## config.mk

```make
export PLATFORM = ihp-sg13g2
export DESIGN_NAME = logic_pod_rle_encoder_flat
export DESIGN_NICKNAME = d
export VERILOG_FILES = /design/src/rtl/logic_pod_rle_encoder_pkg.sv /design/src/rtl/logic_pod_rle_encoder_if.sv /design/src/rtl/logic_pod_rle_encoder_queue.sv /design/src/rtl/logic_pod_rle_encoder.sv /design/src/flat_wrapper.sv
export SDC_FILE = /design/constraint.sdc
export NUM_CORES = 1
export LEC_CHECK = 0
export BUFFER_PORTS_ARGS = -buffer_cell sg13g2_buf_4
export CORE_ASPECT_RATIO = 0.5
export CORE_MARGIN = 20
export CORE_UTILIZATION = 35
export DETAILED_ROUTE_END_ITERATION = 7
export HOLD_SLACK_MARGIN = 0.12
export PLACE_DENSITY = 0.66
export RECOVER_POWER = 100
export SETUP_SLACK_MARGIN = 0.1
export SLEW_MARGIN = 20
export SYNTH_ARGS = -nofsm -noshare
export SYNTH_HDL_FRONTEND = slang
export SYNTH_HIERARCHICAL = 1
export SYNTH_SLANG_ARGS = --single-unit
```

## constraint.sdc

```tcl
create_clock -name clk_312p5mhz -period 1.6 [get_ports clk_312p5mhz]
set_input_delay 0.16 -clock clk_312p5mhz [delete_from_list [all_inputs] [get_ports clk_312p5mhz]]
set_output_delay 0.16 -clock clk_312p5mhz [all_outputs]
set_load 0.05 [all_outputs]
```

## src/rtl/logic_pod_rle_encoder_pkg.sv

```systemverilog
// Shared types for the logic pod run-length encoder.
// Optional timestamp field is compiled in with LOGIC_POD_RLE_TIMESTAMP_EN.
package logic_pod_pkg;

    localparam int unsigned SAMPLE_WIDTH    = 16;
    localparam int unsigned RLE_COUNT_WIDTH = 16;
    localparam logic [RLE_COUNT_WIDTH-1:0] RLE_COUNT_MAX = '1;
`ifdef LOGIC_POD_RLE_TIMESTAMP_EN
    localparam int unsigned RLE_TS_WIDTH    = 32;
`endif

    typedef logic [SAMPLE_WIDTH-1:0] sample_word_t;

    typedef struct packed {
        sample_word_t               word;
        logic [RLE_COUNT_WIDTH-1:0] count;
`ifdef LOGIC_POD_RLE_TIMESTAMP_EN
        logic [RLE_TS_WIDTH-1:0]    ts;
`endif
    } rle_record_t;

    typedef enum logic [1:0] {
        IDLE  = 2'd0,
        RUN   = 2'd1,
        FLUSH = 2'd2
    } rle_state_t;

endpackage

```

## src/rtl/logic_pod_rle_encoder_if.sv

```systemverilog
// Record stream between the RLE encoder and the capture buffer writer.
// rec_ts exists only with LOGIC_POD_RLE_TIMESTAMP_EN.
interface logic_pod_rle_encoder_if
    import logic_pod_pkg::*;
#(
    parameter int unsigned COUNT_WIDTH = 16
`ifdef LOGIC_POD_RLE_TIMESTAMP_EN
    , parameter int unsigned TS_WIDTH  = 32
`endif
) ();

    logic                   rec_valid;
    logic                   rec_ready;
    sample_word_t           rec_word;
    logic [COUNT_WIDTH-1:0] rec_count;
`ifdef LOGIC_POD_RLE_TIMESTAMP_EN
    logic [TS_WIDTH-1:0]    rec_ts;

    modport master (output rec_valid, rec_word, rec_count, rec_ts, input rec_ready);
    modport slave  (input rec_valid, rec_word, rec_count, rec_ts, output rec_ready);
`else
    modport master (output rec_valid, rec_word, rec_count, input rec_ready);
    modport slave  (input rec_valid, rec_word, rec_count, output rec_ready);
`endif

endinterface

```

## src/rtl/logic_pod_rle_encoder_queue.sv

```systemverilog
// Two-entry valid/ready FIFO; a push into a full queue with no pop is dropped
// and reported on drop_o.
module logic_pod_rle_queue #(
    parameter int unsigned WIDTH = 32
) (
    input  logic             clk_i,
    input  logic             rst_ni,
    input  logic             push_i,
    input  logic [WIDTH-1:0] push_data_i,
    output logic             drop_o,
    output logic             valid_o,
    input  logic             ready_i,
    output logic [WIDTH-1:0] data_o
);

    logic [WIDTH-1:0] mem_q [2];
    logic             rd_ptr_q, rd_ptr_d;
    logic             wr_ptr_q, wr_ptr_d;
    logic [1:0]       fill_q, fill_d;
    logic             full;
    logic             pop;
    logic             accept;

    assign full    = (fill_q == 2'd2);
    assign valid_o = (fill_q != 2'd0);
    assign data_o  = mem_q[rd_ptr_q];
    assign pop     = valid_o && ready_i;
    // A pop in the same cycle frees the slot the push lands in.
    assign accept  = push_i && (!full || pop);
    assign drop_o  = push_i && full && !pop;

    always_comb begin
        rd_ptr_d = rd_ptr_q ^ pop;
        wr_ptr_d = wr_ptr_q ^ accept;
        fill_d   = fill_q;
        case ({accept, pop})
            2'b10:   fill_d = fill_q + 2'd1;
            2'b01:   fill_d = fill_q - 2'd1;
            default: fill_d = fill_q;
        endcase
    end

    always_ff @(posedge clk_i or negedge rst_ni) begin
        if (!rst_ni) begin
            for (int unsigned i = 0; i < 2; i++) begin
                mem_q[i] <= '0;
            end
            rd_ptr_q <= 1'b0;
            wr_ptr_q <= 1'b0;
            fill_q   <= '0;
        end else begin
            if (accept) begin
                mem_q[wr_ptr_q] <= push_data_i;
            end
            rd_ptr_q <= rd_ptr_d;
            wr_ptr_q <= wr_ptr_d;
            fill_q   <= fill_d;
        end
    end

endmodule

```

## src/rtl/logic_pod_rle_encoder.sv

```systemverilog
// Run-length encoder for the logic pod sample stream, feeding a 2-entry record queue.
// Define LOGIC_POD_RLE_TIMESTAMP_EN to attach a first-sample timestamp to each record.
module logic_pod_rle_encoder
    import logic_pod_pkg::*;
#(
    parameter int unsigned COUNT_WIDTH = $bits(RLE_COUNT_MAX)
`ifdef LOGIC_POD_RLE_TIMESTAMP_EN
    , parameter int unsigned TS_WIDTH  = 32
`endif
) (
    input  logic                    clk_312p5mhz,
    input  logic                    rst_n,
    input  logic                    en,
    input  logic [7:0]              p_in,
    input  logic [7:0]              n_in,
    logic_pod_rle_encoder_if.master rec,
    output logic                    overflow,
    output logic                    busy
);

    localparam logic [COUNT_WIDTH-1:0] CNT_MAX = '1;

    typedef struct packed {
        sample_word_t           word;
        logic [COUNT_WIDTH-1:0] count;
`ifdef LOGIC_POD_RLE_TIMESTAMP_EN
        logic [TS_WIDTH-1:0]    ts;
`endif
    } rec_t;

    rle_state_t             state_q, state_d;
    sample_word_t           cur_word_q;
    logic                   en_q;
    sample_word_t           prev_q, prev_d;
    logic [COUNT_WIDTH-1:0] run_cnt_q, run_cnt_d;
    logic                   overflow_q, overflow_d;
    logic                   push;
    logic                   run_start;
    logic                   drop;
    logic                   q_valid;
    rec_t                   push_rec;
    rec_t                   q_head;

`ifdef LOGIC_POD_RLE_TIMESTAMP_EN
    logic [TS_WIDTH-1:0]    ts_q;
    logic [TS_WIDTH-1:0]    run_ts_q;

    always_ff @(posedge clk_312p5mhz or negedge rst_n) begin
        if (!rst_n) begin
            ts_q     <= '0;
            run_ts_q <= '0;
        end else begin
            ts_q <= ts_q + 1'b1;
            if (run_start) begin
                run_ts_q <= ts_q;
            end
        end
    end

    assign push_rec = '{word: prev_q, count: run_cnt_q, ts: run_ts_q};
    assign rec.rec_ts = q_head.ts;
`else
    assign push_rec = '{word: prev_q, count: run_cnt_q};
`endif

    // en is registered with the sample so the FSM sees them aligned.
    always_ff @(posedge clk_312p5mhz or negedge rst_n) begin
        if (!rst_n) begin
            cur_word_q <= '0;
            en_q       <= 1'b0;
            state_q    <= IDLE;
            prev_q     <= '0;
            run_cnt_q  <= '0;
            overflow_q <= 1'b0;
        end else begin
            cur_word_q <= {n_in, p_in};
            en_q       <= en;
            state_q    <= state_d;
            prev_q     <= prev_d;
            run_cnt_q  <= run_cnt_d;
            overflow_q <= overflow_d;
        end
    end

    always_comb begin
        state_d   = state_q;
        prev_d    = prev_q;
        run_cnt_d = run_cnt_q;
        push      = 1'b0;
        run_start = 1'b0;
        case (state_q)
            IDLE: begin
                if (en_q) begin
                    run_start = 1'b1;
                    state_d   = RUN;
                end
            end
            RUN: begin
                if (!en_q) begin
                    state_d = FLUSH;
                end else if (cur_word_q != prev_q || run_cnt_q == CNT_MAX) begin
                    // A saturated run closes and reopens on the same word.
                    push      = 1'b1;
                    run_start = 1'b1;
                end else begin
                    run_cnt_d = run_cnt_q + 1'b1;
                end
            end
            FLUSH: begin
                push    = 1'b1;
                state_d = IDLE;
            end
            default: state_d = IDLE;
        endcase
        if (run_start) begin
            prev_d    = cur_word_q;
            run_cnt_d = COUNT_WIDTH'(1);
        end
    end

    always_comb begin
        overflow_d = overflow_q;
        if (state_q == IDLE && en_q) begin
            overflow_d = 1'b0;
        end else if (drop) begin
            overflow_d = 1'b1;
        end
    end

    logic_pod_rle_queue #(
        .WIDTH($bits(rec_t))
    ) u_queue (
        .clk_i       (clk_312p5mhz),
        .rst_ni      (rst_n),
        .push_i      (push),
        .push_data_i (push_rec),
        .drop_o      (drop),
        .valid_o     (q_valid),
        .ready_i     (rec.rec_ready),
        .data_o      (q_head)
    );

    assign rec.rec_valid = q_valid;
    assign rec.rec_word  = q_head.word;
    assign rec.rec_count = q_head.count;
    assign overflow      = overflow_q;
    assign busy          = (state_q != IDLE) || q_valid;

endmodule

```

## src/flat_wrapper.sv

```systemverilog
// flat-port wrapper written by rule: the top's interface ports become plain ports
module logic_pod_rle_encoder_flat import logic_pod_pkg::*;
#(
    parameter int unsigned COUNT_WIDTH = $bits(RLE_COUNT_MAX)

)
  (clk_312p5mhz, rst_n, en, p_in, n_in, overflow, busy, rec_rec_valid, rec_rec_word, rec_rec_count, rec_rec_ready);
  logic_pod_rle_encoder_if #(.COUNT_WIDTH(COUNT_WIDTH)) rec_i ();
  input  logic clk_312p5mhz;
  input  logic rst_n;
  input  logic en;
  input  logic [7:0] p_in;
  input  logic [7:0] n_in;
  output logic overflow;
  output logic busy;
  output wire logic [$bits(rec_i.rec_valid)-1:0] rec_rec_valid;
  output wire logic [$bits(rec_i.rec_word)-1:0] rec_rec_word;
  output wire logic [$bits(rec_i.rec_count)-1:0] rec_rec_count;
  input wire logic [$bits(rec_i.rec_ready)-1:0] rec_rec_ready;
  assign rec_rec_valid = rec_i.rec_valid;
  assign rec_rec_word = rec_i.rec_word;
  assign rec_rec_count = rec_i.rec_count;
  assign rec_i.rec_ready = rec_rec_ready;
  logic_pod_rle_encoder #(.COUNT_WIDTH(COUNT_WIDTH)) u_core (.clk_312p5mhz(clk_312p5mhz), .rst_n(rst_n), .en(en), .p_in(p_in), .n_in(n_in), .rec(rec_i), .overflow(overflow), .busy(busy));
endmodule
```

### Word-level counts from Yosys, hierarchy flattened

Cells that the tools add are included.

* bits in registers: 120
* logic and storage cells: 72
* output and inout bits: 35
* input bits: 20

* order comparisons: 3
* add/subtract/negate cells: 3
* reductions and logical operators: 20
* eq/ne operators: 10
* multiplexer cells: 21
* bitwise gates (word level): 4

Operators with widths (number)
* 32-bit 2-to-1 mux: 4
* 64-bit bitwise mux: 1
* 16-bit 2-to-1 mux: 4
* 32-bit demux with 1-bit select: 1
* 16-bit by 1-bit adder with 16-bit output, second input constant: 1
* 16-bit equality test, second input constant: 1
* 16-bit != test: 1
* 2-bit nonzero test: 6
* 2-bit one-hot mux with 2 select lines: 2
* 2-bit equality test, second input constant: 3
* 1-bit logical AND: 6
* 1-bit 2-to-1 mux: 5
* 2-bit by 1-bit equality test with 1-bit output, second input constant: 2
* 2-bit greater-or-equal comparator, second input constant: 2
* 2-bit 2-to-1 mux: 2
* 2-bit by 1-bit != test with 1-bit output, second input constant: 2
* 1-bit inverter with 2-bit output: 2
* 1-bit one-hot mux with 2 select lines: 2
* 1-bit logical OR: 3
* 3-bit AND reduction: 1
* 2-bit by 1-bit adder with 2-bit output, second input constant: 1
* 1-bit logical NOT: 2
* 2-bit logical NOT: 1
* 2-bit by 1-bit < comparator with 1-bit output, second input constant: 1
* other kinds (4): 5

### Depth between registers and ports, before layout

Gate-level depths: netlist (run 1).

* word-level depth: 9
* mapped depth: 11
* mapped depth without buffers: 9

### Hierarchy

Netlist (run 1), hierarchy kept.

By module, submodules not included
* logic_pod_rle_queue: sequential area each 3331.2 um^2, area an instance 5650.0 um^2, cells each 198, instances 1
* logic_pod_rle_encoder: sequential area each 2547.4 um^2, area an instance 4564.4 um^2, cells each 240, instances 1

### Least setup slack after synthesis (run 1)

Ideal clock, no wire load.

* kind: reg2reg
* from: register u_core.run_cnt_q[9]
* to: register u_core/u_queue/mem_q[33] in the netlist's numbering
* data required time: 1.482 ns
* path buffers: 3
* cell stages (with the launch flop): 12
* slack: -0.010 ns
* setup time: 0.118 ns
* period minus slack after synthesis: 1.610 ns
* data arrival time: 1.492 ns
* cell sequence: dfrbpq_1 > and4_1 > nand2_1 > or4_1 > buf_1 > a21oi_1 > mux2_1 > nor2b_1 > o21ai_1 > buf_8 > buf_16 > mux2_1

* cells in the longest elaborated chain, start to end: 6

RTL lines
* start: declaration: line logic_pod_rle_encoder.sv:35 `logic [COUNT_WIDTH-1:0] run_cnt_q, run_cnt_d;`
* start signal: assignment: line logic_pod_rle_encoder.sv:80 `run_cnt_q <= run_cnt_d;`
* 16-bit equality test: line logic_pod_rle_encoder.sv:101 `end else if (cur_word_q != prev_q || run_cnt_q == CNT_MAX) begin`
* 1-bit logical OR: line logic_pod_rle_encoder.sv:101
* 1-bit 2-to-1 mux: line logic_pod_rle_encoder.sv:101
* 1-bit 2-to-1 mux: line logic_pod_rle_encoder.sv:99 `if (!en_q) begin`
* 1-bit one-hot mux with 2 select lines: line logic_pod_rle_encoder.sv:91 `case (state_q)`
* via u_core.push: line logic_pod_rle_encoder.sv:37 `logic push;`
* 1-bit logical AND: line logic_pod_rle_encoder_queue.sv:29 `assign accept = push_i && (!full || pop);`
* end signal: indexed assignment: line logic_pod_rle_encoder_queue.sv:53 `mem_q[wr_ptr_q] <= push_data_i;`
* end: declaration: line logic_pod_rle_encoder_queue.sv:16 `logic [WIDTH-1:0] mem_q [2];`

The timed path passes the listed nets, and every way through them passes these cells.
A chain may end at the register's enable or synchronous reset.

### Final worst setup path (run 1)

* from: register u_core.prev_q[4]
* to: register u_core/u_queue/mem_q[30] in the netlist's numbering

* cells in the longest elaborated chain, start to end: 6

RTL lines
* start: declaration: line logic_pod_rle_encoder.sv:34 `sample_word_t prev_q, prev_d;`
* start signal: assignment: line logic_pod_rle_encoder.sv:79 `prev_q <= prev_d;`
* 16-bit != test: line logic_pod_rle_encoder.sv:101
* 1-bit logical OR: line logic_pod_rle_encoder.sv:101
* 1-bit 2-to-1 mux: line logic_pod_rle_encoder.sv:101
* 1-bit 2-to-1 mux: line logic_pod_rle_encoder.sv:99
* 1-bit one-hot mux with 2 select lines: line logic_pod_rle_encoder.sv:91
* via u_core.push: line logic_pod_rle_encoder.sv:37
* 1-bit logical AND: line logic_pod_rle_encoder_queue.sv:29

The timed path passes the listed nets, and every way through them passes these cells.

==> flow_summary.yaml, run 1 <==
run_status:
  outcome: "complete, but fails checks"
  failing_checks: "max-fanout violations, negative setup slack"
synthesis:
  synth_top_area_cell: "sg13g2_dfrbpq_1"
  synth_area_leaders: "sg13g2_dfrbpq_1 (58%), sg13g2_mux2_1 (17%), sg13g2_xnor2_1 (3.0%)"
  synth.avg_cell_area_um2: 23.3
  ys_seq_elements: 120
  synth.top_cell.area_share: 0.576
  ys.warnings.count: 5
  synth_nets: 458
  synthDistinctLibCells: 33
  synth_sequential_area_ratio: 0.576
  postSynthCellCount: 438
  synth.cell_area_mm2: 0.0102
  synth_top_flop_cell: "sg13g2_dfrbpq_1"
global_routing:
  gr-total-overflow: 0
  grt_pass1_vias: 4242
  largest_net_degree_at_the_start_of_global_routing: 17
  grt_antenna_before_repair: 0
  grt.total_usage: 0.0547
  grt_pass1_wl_um: 29000
finish:
  areaGrowthSynthToFinish_pct: 36.4
  final_area_mm2: 0.0139
  sequential_cell_area_mm2: 0.00591
  final_net_count: 694
  n_antenna_cell: 0
  post_route_cells_drive_above_1_share: 0.214
  combined_area_of_the_multi_input_logic_cells_mm2: 0.00381
  filler_cell_count: 1532
timing:
  tightest_hold_margin_ns: 0.257
  worst-slew-pin-transition_ns: 0.267
  drv_fanout: 1
  setup_repair_after_global_routing_missed_its_margin: "yes"
  slew_headroom: 0.893
  final.setup.tns_ns: -0.196
  min_period_over_period: 1.01
  hold_viol_final: 0
  finalClockSkew_ns: 0.00660
  finalWorstSetupSlack_ns: -0.0166
  slew_violations: 0
  max_freq_ghz: 0.619
  period_minus_slack_ns: 1.62
  final-setup-viol-count: 29
critical_path:
  worst-path-max-fanout: 8
  timing.setup.critical_path_class: "reg2reg"
  endpoint_kind: "register"
  worst_ep_required_time_ns: 1.85
  worst_r2r_startpoint: "u_core/prev_q[4]$_DFFE_PN0P_"
  startpoint_type: "register"
  crit_path_dat_ns: 1.86
  cell_depth_of_the_worst_flop_to_flop_path: 10
  timing.critical_path.to: "u_core/u_queue/mem_q[30]$_DFFE_PN0P_"
  timing.rr.end: "u_core/u_queue/mem_q[30]$_DFFE_PN0P_"
  setup.reg_to_reg.worst_slack_ns: -0.02
  cp-startpoint: "u_core/prev_q[4]$_DFFE_PN0P_"
die:
  floorplan.initialDensity: 0.361
  n_tap_cell: 0
  top_level_ports: 55
  core_mm2: 0.0283
  design.die.area_mm2: 0.0453
  die_width_um: 282
  core.rowCount: 31
  die_height_um: 161
route:
  via_per_inst: 6.03
  detail_route.iter0.violations: 161
  metal2Wirelength_um: 11300
  route.final.wire_length_um: 19300
  dr_vias: 4111
  metal4_length_um: 304
  wl_per_cell_um: 28.3
  drt_drc_violations_left: 0
  metal3_wire_len_um: 7660
  antenna_violating_nets_post_route: 0
  drt-pass1-iter-count: 4
clock_tree:
  cts_tree: "built"
  cts_buffers: 49
  cts_sinks: 120
  cts.htree.levels: 5
  clk_pin_slew_ns: 0.02
  clock_tree.root_cell: "sg13g2_buf_8"
  clock_path_buffers: 3
  clk_latency_ns: 0.37
place:
  instance_area_after_placement_mm2: 0.0115
  dp.final_hpwl_um: 13200
  io_buffer_count: 54
  gpl.final_weighted_congestion: 0.477
pwr:
  power.density_cell_area_mw_per_mm2: 821
  power.leakage_nw: 1030
  vdd_drop_max_mv: 7.56
flow_run:
  cap_viol_max_count: 0
worst_hold_path:
  holdCritPathClass: "reg2reg"
## logic make-up after synthesis
group | after synthesis | synth area share
XOR/XNOR | 25 | 0.0355
flip-flops | 120 | 0.576
AND/OR/NAND/NOR | 125 | 0.122
buffers and inverters | 36 | 0.0592
multiplexers | 97 | 0.173
AO/OA/AOI/OAI | 35 | 0.0348
## what timing repair did
| action | in CTS | in global routing |
|---|---|---|
| setup buffers | 14 | 16 |
| pin swaps | 8 | 26 |
| hold endpoints to repair | 25 | 0 |
| setup endpoints to repair | 95 | 97 |
| hold buffers | 19 | 0 |
| gates resized for setup | 19 | 42 |
## through the flow
step / total power (W) / util / std cells / setup slack [ns]
floorplan: 0.00659 / - / 438 / 0.0261
global placement: 0.00732 / 0.406 / 574 / -0.0166
detailed placement: 0.00735 / 0.406 / 574 / -0.0258
CTS: 0.0116 / 0.481 / 666 / 0.00908
global route: 0.0118 / 0.492 / 682 / -0.140
finish: 0.0114 / 0.492 / 682 / -0.0166
## layer usage
layer,vias up,global-route usage,part of all wire
Metal4,2,0.000484,0.016
Metal1,2173,-,-
Metal3,62,0.0799,0.40
Metal2,1874,0.146,0.59
Metal5,-,0,0.00062
## where the power goes
group	switching (W)	internal (W)
logic	0.00116	0.00112
registers	0.000210	0.00475
clock network	0.00120	0.00299
## flip-flops by register name, summed over array words and instances (netlist names)
register and count:
u_core/u_queue/fill_q 2, u_core/u_queue/mem_q 64, u_core/u_queue/rd_ptr_q 1, u_core/prev_q 16
u_core/en_q 1, u_core/cur_word_q 16, u_core/u_queue/wr_ptr_q 1, u_core/overflow 1
u_core/run_cnt_q 16, u_core/state_q 2
## placed cells by master (no fill, tap or decap), drive strengths merged, types with 5 or more instances in the layout
cell type    Yosys  layout
a21oi            7       7
a22oi           17      17
buf             30     230
dfrbpq         120     120
dlygate4sd2      0      17
dlygate4sd3      0      19
inv              6      14
mux2            97      97
nand2           13      13
nand2b           6       6
nand3           20      20
nand3b          16      16
nand4           26      26
nor2            15      15
nor2b            5       5
nor3            10      10
o21ai            9       9
xnor2           21      21
## layout make-up
class                   count  share of cell area
flip-flops and latches    120               0.424
multi-input cells         282               0.274
repair buffers            215               0.188
clock buffers              51               0.109
clock inverters             8             0.00313
inverters                   6             0.00234
## synthesized netlist by cell type (all sizes together) (3+ instances only)
cell,number
xor2,4
nand2,13
nor4,3
nand3,20
o21ai,9
nand2b,6
dfrbpq,120
mux2,97
and4,3
buf,30
nand4,26
nor2,15
a22oi,17
xnor2,21
a21oi,7
nand3b,16
nor3,10
inv,6
nor2b,5
## worst min path at each step
stage,slack (ns),start,end,depth (start not counted)
2_1_floorplan,0.19,p_in[1],u_core/cur_word_q[1]$_DFF_PN0_,0
3_3_place_gp,0.25,en,u_core/en_q$_DFF_PN0_,1
3_5_place_dp,0.25,n_in[7],u_core/cur_word_q[15]$_DFF_PN0_,1
4_1_cts,0.25,n_in[1],u_core/cur_word_q[9]$_DFF_PN0_,2
5_1_grt,0.28,u_core/en_q$_DFF_PN0_,u_core/state_q[1]$_DFFE_PN0P_,1
6_report,0.26,u_core/en_q$_DFF_PN0_,u_core/state_q[1]$_DFFE_PN0P_,1
## critical path, stage by stage (launching register included)
cell,delay (ns)
sg13g2_dfrbpq_1,0.18
sg13g2_xnor2_1,0.14
sg13g2_nand4_1,0.14
sg13g2_nor4_2,0.23
sg13g2_a21oi_2,0.10
sg13g2_mux2_1,0.14
sg13g2_and2_1,0.08
sg13g2_o21ai_1,0.09
sg13g2_buf_8,0.15
sg13g2_buf_16,0.08
sg13g2_mux2_1,0.15
Note: power is estimated with default switching activity, not from simulation.
==> run 2, diff against run 1 <==
- CORE_UTILIZATION: 35 -> 53
- PLACE_DENSITY: 0.66 -> 0.89
==> run 2 against run 1 <==
Die area decreased by 28%. Total power increased by 4.4%. Maximum frequency is 19% lower. Final area about the same. Register-to-register slack worse by 0.37 ns. Via count up 29%. The run still ends with max-fanout violations, negative setup slack unresolved.
==> flow_summary.yaml, run 2 (synthesized netlist as in run 1, its figures left out) <==
run_status:
  outcome: "complete, but fails checks"
  failing_checks: "max-fanout violations, negative setup slack"
timing:
  slew_headroom: 0.868
  max_freq_ghz: 0.503
  min_period_over_period: 1.24
  setup_repair_after_global_routing_missed_its_margin: "yes"
  slew_violations: 0
  hold_viol_final: 0
  period_minus_slack_ns: 1.99
  finalClockSkew_ns: 0.00782
  finalWorstSetupSlack_ns: -0.389
  worst-slew-pin-transition_ns: 0.331
  final-setup-viol-count: 99
  drv_fanout: 1
global_routing:
  grt_pass1_vias: 4950
  grt.total_usage: 0.106
  grt_antenna_before_repair: 0
  gr-total-overflow: 0
  grt_pass1_wl_um: 38900
  largest_net_degree_at_the_start_of_global_routing: 17
critical_path:
  startpoint_type: "register"
  crit_path_dat_ns: 2.23
  timing.setup.critical_path_class: "reg2reg"
  crit_slowest_cell: "sg13g2_nand4_1"
  endpoint_kind: "register"
  crit_path_cell_trace: "xnor2_1 -> nand4_1 -> nor4_2 -> a21oi_2 -> mux2_2 -> and2_1 -> o21ai_1 -> buf_2 -> buf_8 -> mux2_1"
  worst-path-max-fanout: 8
  critical_path_buf_inv_count: 2
  setup.reg_to_reg.worst_slack_ns: -0.39
  critical_path.top_delay_family: "simple AND/OR/NAND/NOR gates"
  critical-path-max-stage-delay_ns: 0.28
  worst_ep_required_time_ns: 1.84
clock_tree:
  cts_buffers: 49
  cts_tree: "built"
  clk_pin_slew_ns: 0.03
  clock_path_buffers: 3
  clock_tree.root_cell: "sg13g2_buf_8"
  cts.htree.levels: 5
  cts_sinks: 120
  clk_latency_ns: 0.37
finish:
  final_net_count: 687
  sequential_cell_area_mm2: 0.00591
  max_flop_register: "u_core/u_queue/mem_q"
  n_antenna_cell: 0
  post_route_cells_drive_above_1_share: 0.247
  final_area_mm2: 0.0139
  final_cell_mix: "sg13g2_buf_1 (104), sg13g2_dfrbpq_1 (103), sg13g2_mux2_1 (92)"
  combined_area_of_the_multi_input_logic_cells_mm2: 0.00384
  largest_register_ff_count: 64
  layout.cells.most_common: "sg13g2_buf_1"
  final-instance-count-excl-fill: 676
  areaGrowthSynthToFinish_pct: 36.4
  filler_cell_count: 561
  finalCoreUtilization: 0.753
route:
  dr_vias: 5305
  drt-pass1-iter-count: 5
  drt_drc_violations_left: 0
  via_per_inst: 7.85
  antenna_violating_nets_post_route: 0
  metal3_wire_len_um: 11500
  detail_route.iter0.violations: 570
  wl_per_cell_um: 44.8
  route.final.wire_length_um: 30300
  metal2Wirelength_um: 13700
  metal4_length_um: 4980
place:
  placedCellCount: 564
  dp.final_hpwl_um: 13000
  instance_area_after_placement_mm2: 0.0113
  gpl.final_weighted_congestion: 0.487
  preCtsSetupSlack_ns: -0.111
  io_buffer_count: 54
pwr:
  power.density_cell_area_mw_per_mm2: 857
  power.leakage_nw: 458
  vdd_drop_max_mv: 12.4
die:
  floorplan.initialDensity: 0.552
  die_width_um: 236
  top_level_ports: 55
  die_height_um: 138
  core.rowCount: 25
  core_mm2: 0.0185
  design.die.area_mm2: 0.0327
  n_tap_cell: 0
worst_hold_path:
  holdCritPathClass: "reg2reg"
flow_run:
  cap_viol_max_count: 0
-- run 2: repair_timing --
action / CTS / global route
pin swaps: 8 / 34
hold endpoints to repair: 22 / 0
setup endpoints to repair: 118 / 101
gates resized for setup: 30 / 55
hold buffers: 19 / 0
setup buffers: 11 / 22
-- run 2: cell type report --
| cell class | count | share of cell area |
|---|---|---|
| Sequential cell | 120 | 0.424 |
| Multi-Input combinational cell | 282 | 0.276 |
| Inverter | 6 | 0.00234 |
| Clock buffer | 52 | 0.110 |
| Clock inverter | 8 | 0.00313 |
| Timing Repair Buffer | 208 | 0.185 |
-- run 2: layer usage --
layer / vias to the layer above / GRT usage / part of all wire
Metal1: 2160 / - / -
Metal2: 2552 / 0.273 / 0.45
Metal3: 569 / 0.144 / 0.38
Metal4: 24 / 0.0233 / 0.16
Metal5: - / 0 / 0.0046
-- run 2: final timing paths --
kind | startpoint | endpoint | cells after the start
max | u_core/cur_word_q[1]$_DFF_PN0_ | u_core/u_queue/mem_q[25]$_DFFE_PN0P_ | 10
min | u_core/en_q$_DFF_PN0_ | u_core/state_q[1]$_DFFE_PN0P_ | 1
max reg2reg | u_core/cur_word_q[1]$_DFF_PN0_ | u_core/u_queue/mem_q[25]$_DFFE_PN0P_ | 10
min reg2reg | u_core/en_q$_DFF_PN0_ | u_core/state_q[1]$_DFFE_PN0P_ | 1
max in group asynchronous | rst_n | u_core/prev_q[0]$_DFFE_PN0P_ | 4
min in group asynchronous | rst_n | u_core/u_queue/mem_q[41]$_DFFE_PN0P_ | 2
-- run 2: where the power goes --
part	switching, W	internal, W
Clock	0.00132	0.00300
Sequential	0.000305	0.00475
Combinational	0.00135	0.00121
Total	0.00297	0.00896
-- run 2: stage by stage --
stage | hold WS [ns] | total power, W | setup TNS, ns
2_1_floorplan | 0.192 | 0.00659 | 0
3_3_place_gp | 0.252 | 0.00723 | -0.00734
3_5_place_dp | 0.250 | 0.00729 | -1.59
4_1_cts | 0.249 | 0.0117 | -4.35
5_1_grt | 0.320 | 0.0122 | -26.74
6_report | 0.305 | 0.0119 | -26.49
==> run 3, diff against run 2 <==
- CORE_UTILIZATION: 53 -> 54
- CTS_BUF_LIST: default -> sg13g2_buf_8
- PLACE_DENSITY: 0.89 -> 0.9
- REMOVE_ABC_BUFFERS: default -> 1
==> run 3 against run 2 <==
The run still ends with max-fanout violations, negative setup slack unresolved. Total power decreased by 6.1%. Count of clock-buffer cells in the layout down 3. Non-clock buffer count rose by 33. Final cell count increased by 4.4%. Critical endpoint is now u_core/u_queue/mem_q[46]$_DFFE_PN0P_.
==> flow_summary.yaml, run 3 (synthesized netlist as in run 1, its figures left out) <==
timing:
  hold_viol_final: 0
  slew_violations: 0
  worst-slew-pin-transition_ns: 0.320
  setup_repair_after_global_routing_missed_its_margin: "yes"
  slew_headroom: 0.873
  min_period_over_period: 1.33
  finalClockSkew_ns: 0.0130
  tightest_hold_margin_ns: 0.303
  max_freq_ghz: 0.471
  period_minus_slack_ns: 2.12
  final.setup.tns_ns: -43.03
  drv_fanout: 1
  finalWorstSetupSlack_ns: -0.525
  final-setup-viol-count: 108
critical_path:
  startpoint_type: "register"
  crit_path_dat_ns: 2.31
  crit_slowest_cell: "sg13g2_nand4_1"
  crit_path_cell_trace: "xnor2_1 -> nand4_1 -> nor4_2 -> a21oi_2 -> mux2_2 -> nor2b_2 -> o21ai_1 -> buf_4 -> buf_8 -> buf_16 -> mux2_1"
  cp_num_cells: 11
  setup.reg_to_reg.worst_slack_ns: -0.52
  timing.setup.critical_path_class: "reg2reg"
  worst_ep_required_time_ns: 1.78
  endpoint_kind: "register"
  critical_path.top_delay_family: "simple AND/OR/NAND/NOR gates"
  critical-path-max-stage-delay_ns: 0.34
  worst-path-max-fanout: 8
  cell_depth_of_the_worst_flop_to_flop_path: 11
  critical_path_buf_inv_count: 3
finish:
  n_antenna_cell: 0
  largest_register_ff_count: 64
  final_cell_mix: "sg13g2_buf_1 (128), sg13g2_dfrbpq_1 (113), sg13g2_mux2_1 (92)"
  sequential_cell_area_mm2: 0.00589
  combined_area_of_the_multi_input_logic_cells_mm2: 0.00382
  filler_cell_count: 573
  areaGrowthSynthToFinish_pct: 37.7
  max_flop_register: "u_core/u_queue/mem_q"
  final_area_mm2: 0.0141
  final_net_count: 720
  post_route_cells_drive_above_1_share: 0.227
  final-instance-count-excl-fill: 706
  layout.cells.most_common: "sg13g2_buf_1"
die:
  n_tap_cell: 0
  die_height_um: 137
  design.die.area_mm2: 0.0322
  die_width_um: 235
  core_mm2: 0.0183
  core.rowCount: 25
  top_level_ports: 55
  floorplan.initialDensity: 0.557
route:
  drt-pass1-iter-count: 5
  drt_drc_violations_left: 0
  detail_route.iter0.violations: 821
  antenna_violating_nets_post_route: 0
  wl_per_cell_um: 44.8
  route.final.wire_length_um: 31600
  dr_vias: 5497
  via_per_inst: 7.79
global_routing:
  largest_net_degree_at_the_start_of_global_routing: 17
  grt.total_usage: 0.104
  grt_pass1_vias: 4912
  grt_antenna_before_repair: 0
  grt_pass1_wl_um: 38100
  gr-total-overflow: 0
pwr:
  power.density_cell_area_mw_per_mm2: 796
  vdd_drop_max_mv: 10.5
  power.leakage_nw: 432
run_status:
  outcome: "complete, but fails checks"
  failing_checks: "max-fanout violations, negative setup slack"
place:
  io_buffer_count: 54
  dp.final_hpwl_um: 13000
  instance_area_after_placement_mm2: 0.0114
  gpl.final_weighted_congestion: 0.476
  preCtsSetupSlack_ns: -0.0609
  placedCellCount: 579
clock_tree:
  cts_buffers: 49
  clk_pin_slew_ns: 0.03
  cts_tree: "built"
  clock_path_buffers: 3
  cts_sinks: 120
  cts.htree.levels: 5
  clock_tree.root_cell: "sg13g2_buf_8"
  clk_latency_ns: 0.31
worst_hold_path:
  worst_hold_path_cells: 1
  holdCritPathClass: "reg2reg"
flow_run:
  cap_viol_max_count: 0
## run 3: cell count changes in the layout (fill, tap and decap cells not counted), sizes merged
cell / previous run / this run
buf: 224 / 254
## run 3: routing by layer
| layer | part of all wire | global-route usage | routed length [um] | vias up |
|---|---|---|---|---|
| Metal1 | - | - | - | 2221 |
| Metal2 | 0.46 | 0.272 | 14400 | 2624 |
| Metal3 | 0.38 | 0.141 | 11900 | 611 |
| Metal4 | 0.16 | 0.0184 | 5080 | 41 |
| Metal5 | 0.0074 | 0.00118 | 234 | - |
## run 3: where the power goes
group          internal [W]  total, W  switching [W]
Combinational       0.00128   0.00267        0.00139
Sequential          0.00474   0.00506       0.000314
Clock               0.00225   0.00347        0.00122
## run 3: stage by stage
step | util | power, W
CTS | 0.731 | 0.0108
finish | 0.768 | 0.0112
global route | 0.768 | 0.0114
global placement | 0.622 | 0.00724
detailed placement | 0.622 | 0.00731
floorplan | - | 0.00650
## run 3: timing repair
item	in CTS	in global routing
hold buffers	19	0
resized for setup	43	69
setup buffers	22	29
endpoints found under the hold margin	19	0
pin swaps	12	36
endpoints found under the setup margin	80	110
## run 3: final timing paths
check,endpoint,start
setup / recovery,u_core/u_queue/mem_q[46]$_DFFE_PN0P_,u_core/cur_word_q[11]$_DFF_PN0_
hold / removal,u_core/state_q[1]$_DFFE_PN0P_,u_core/en_q$_DFF_PN0_
setup reg to reg,u_core/u_queue/mem_q[46]$_DFFE_PN0P_,u_core/cur_word_q[11]$_DFF_PN0_
hold reg to reg,u_core/state_q[1]$_DFFE_PN0P_,u_core/en_q$_DFF_PN0_
max in group asynchronous,u_core/u_queue/mem_q[16]$_DFFE_PN0P_,rst_n
min in group asynchronous,u_core/u_queue/mem_q[7]$_DFFE_PN0P_,rst_n
## run 3: final cells by class
cell class	count	share of cell area
Clock inverter	8	0.00310
Inverter	6	0.00232
Clock buffer	49	0.0822
Timing Repair Buffer	241	0.222
Multi-Input combinational cell	282	0.272
Sequential cell	120	0.419
## run 3: worst reg2reg max path, stage by stage (launching register included)
cell and delay [ns]:
sg13g2_dfrbpq_1 0.20, sg13g2_xnor2_1 0.16, sg13g2_nand4_1 0.34, sg13g2_nor4_2 0.30
sg13g2_a21oi_2 0.12, sg13g2_mux2_2 0.18, sg13g2_nor2b_2 0.10, sg13g2_o21ai_1 0.08
sg13g2_buf_4 0.18, sg13g2_buf_8 0.09, sg13g2_buf_16 0.07, sg13g2_mux2_1 0.17
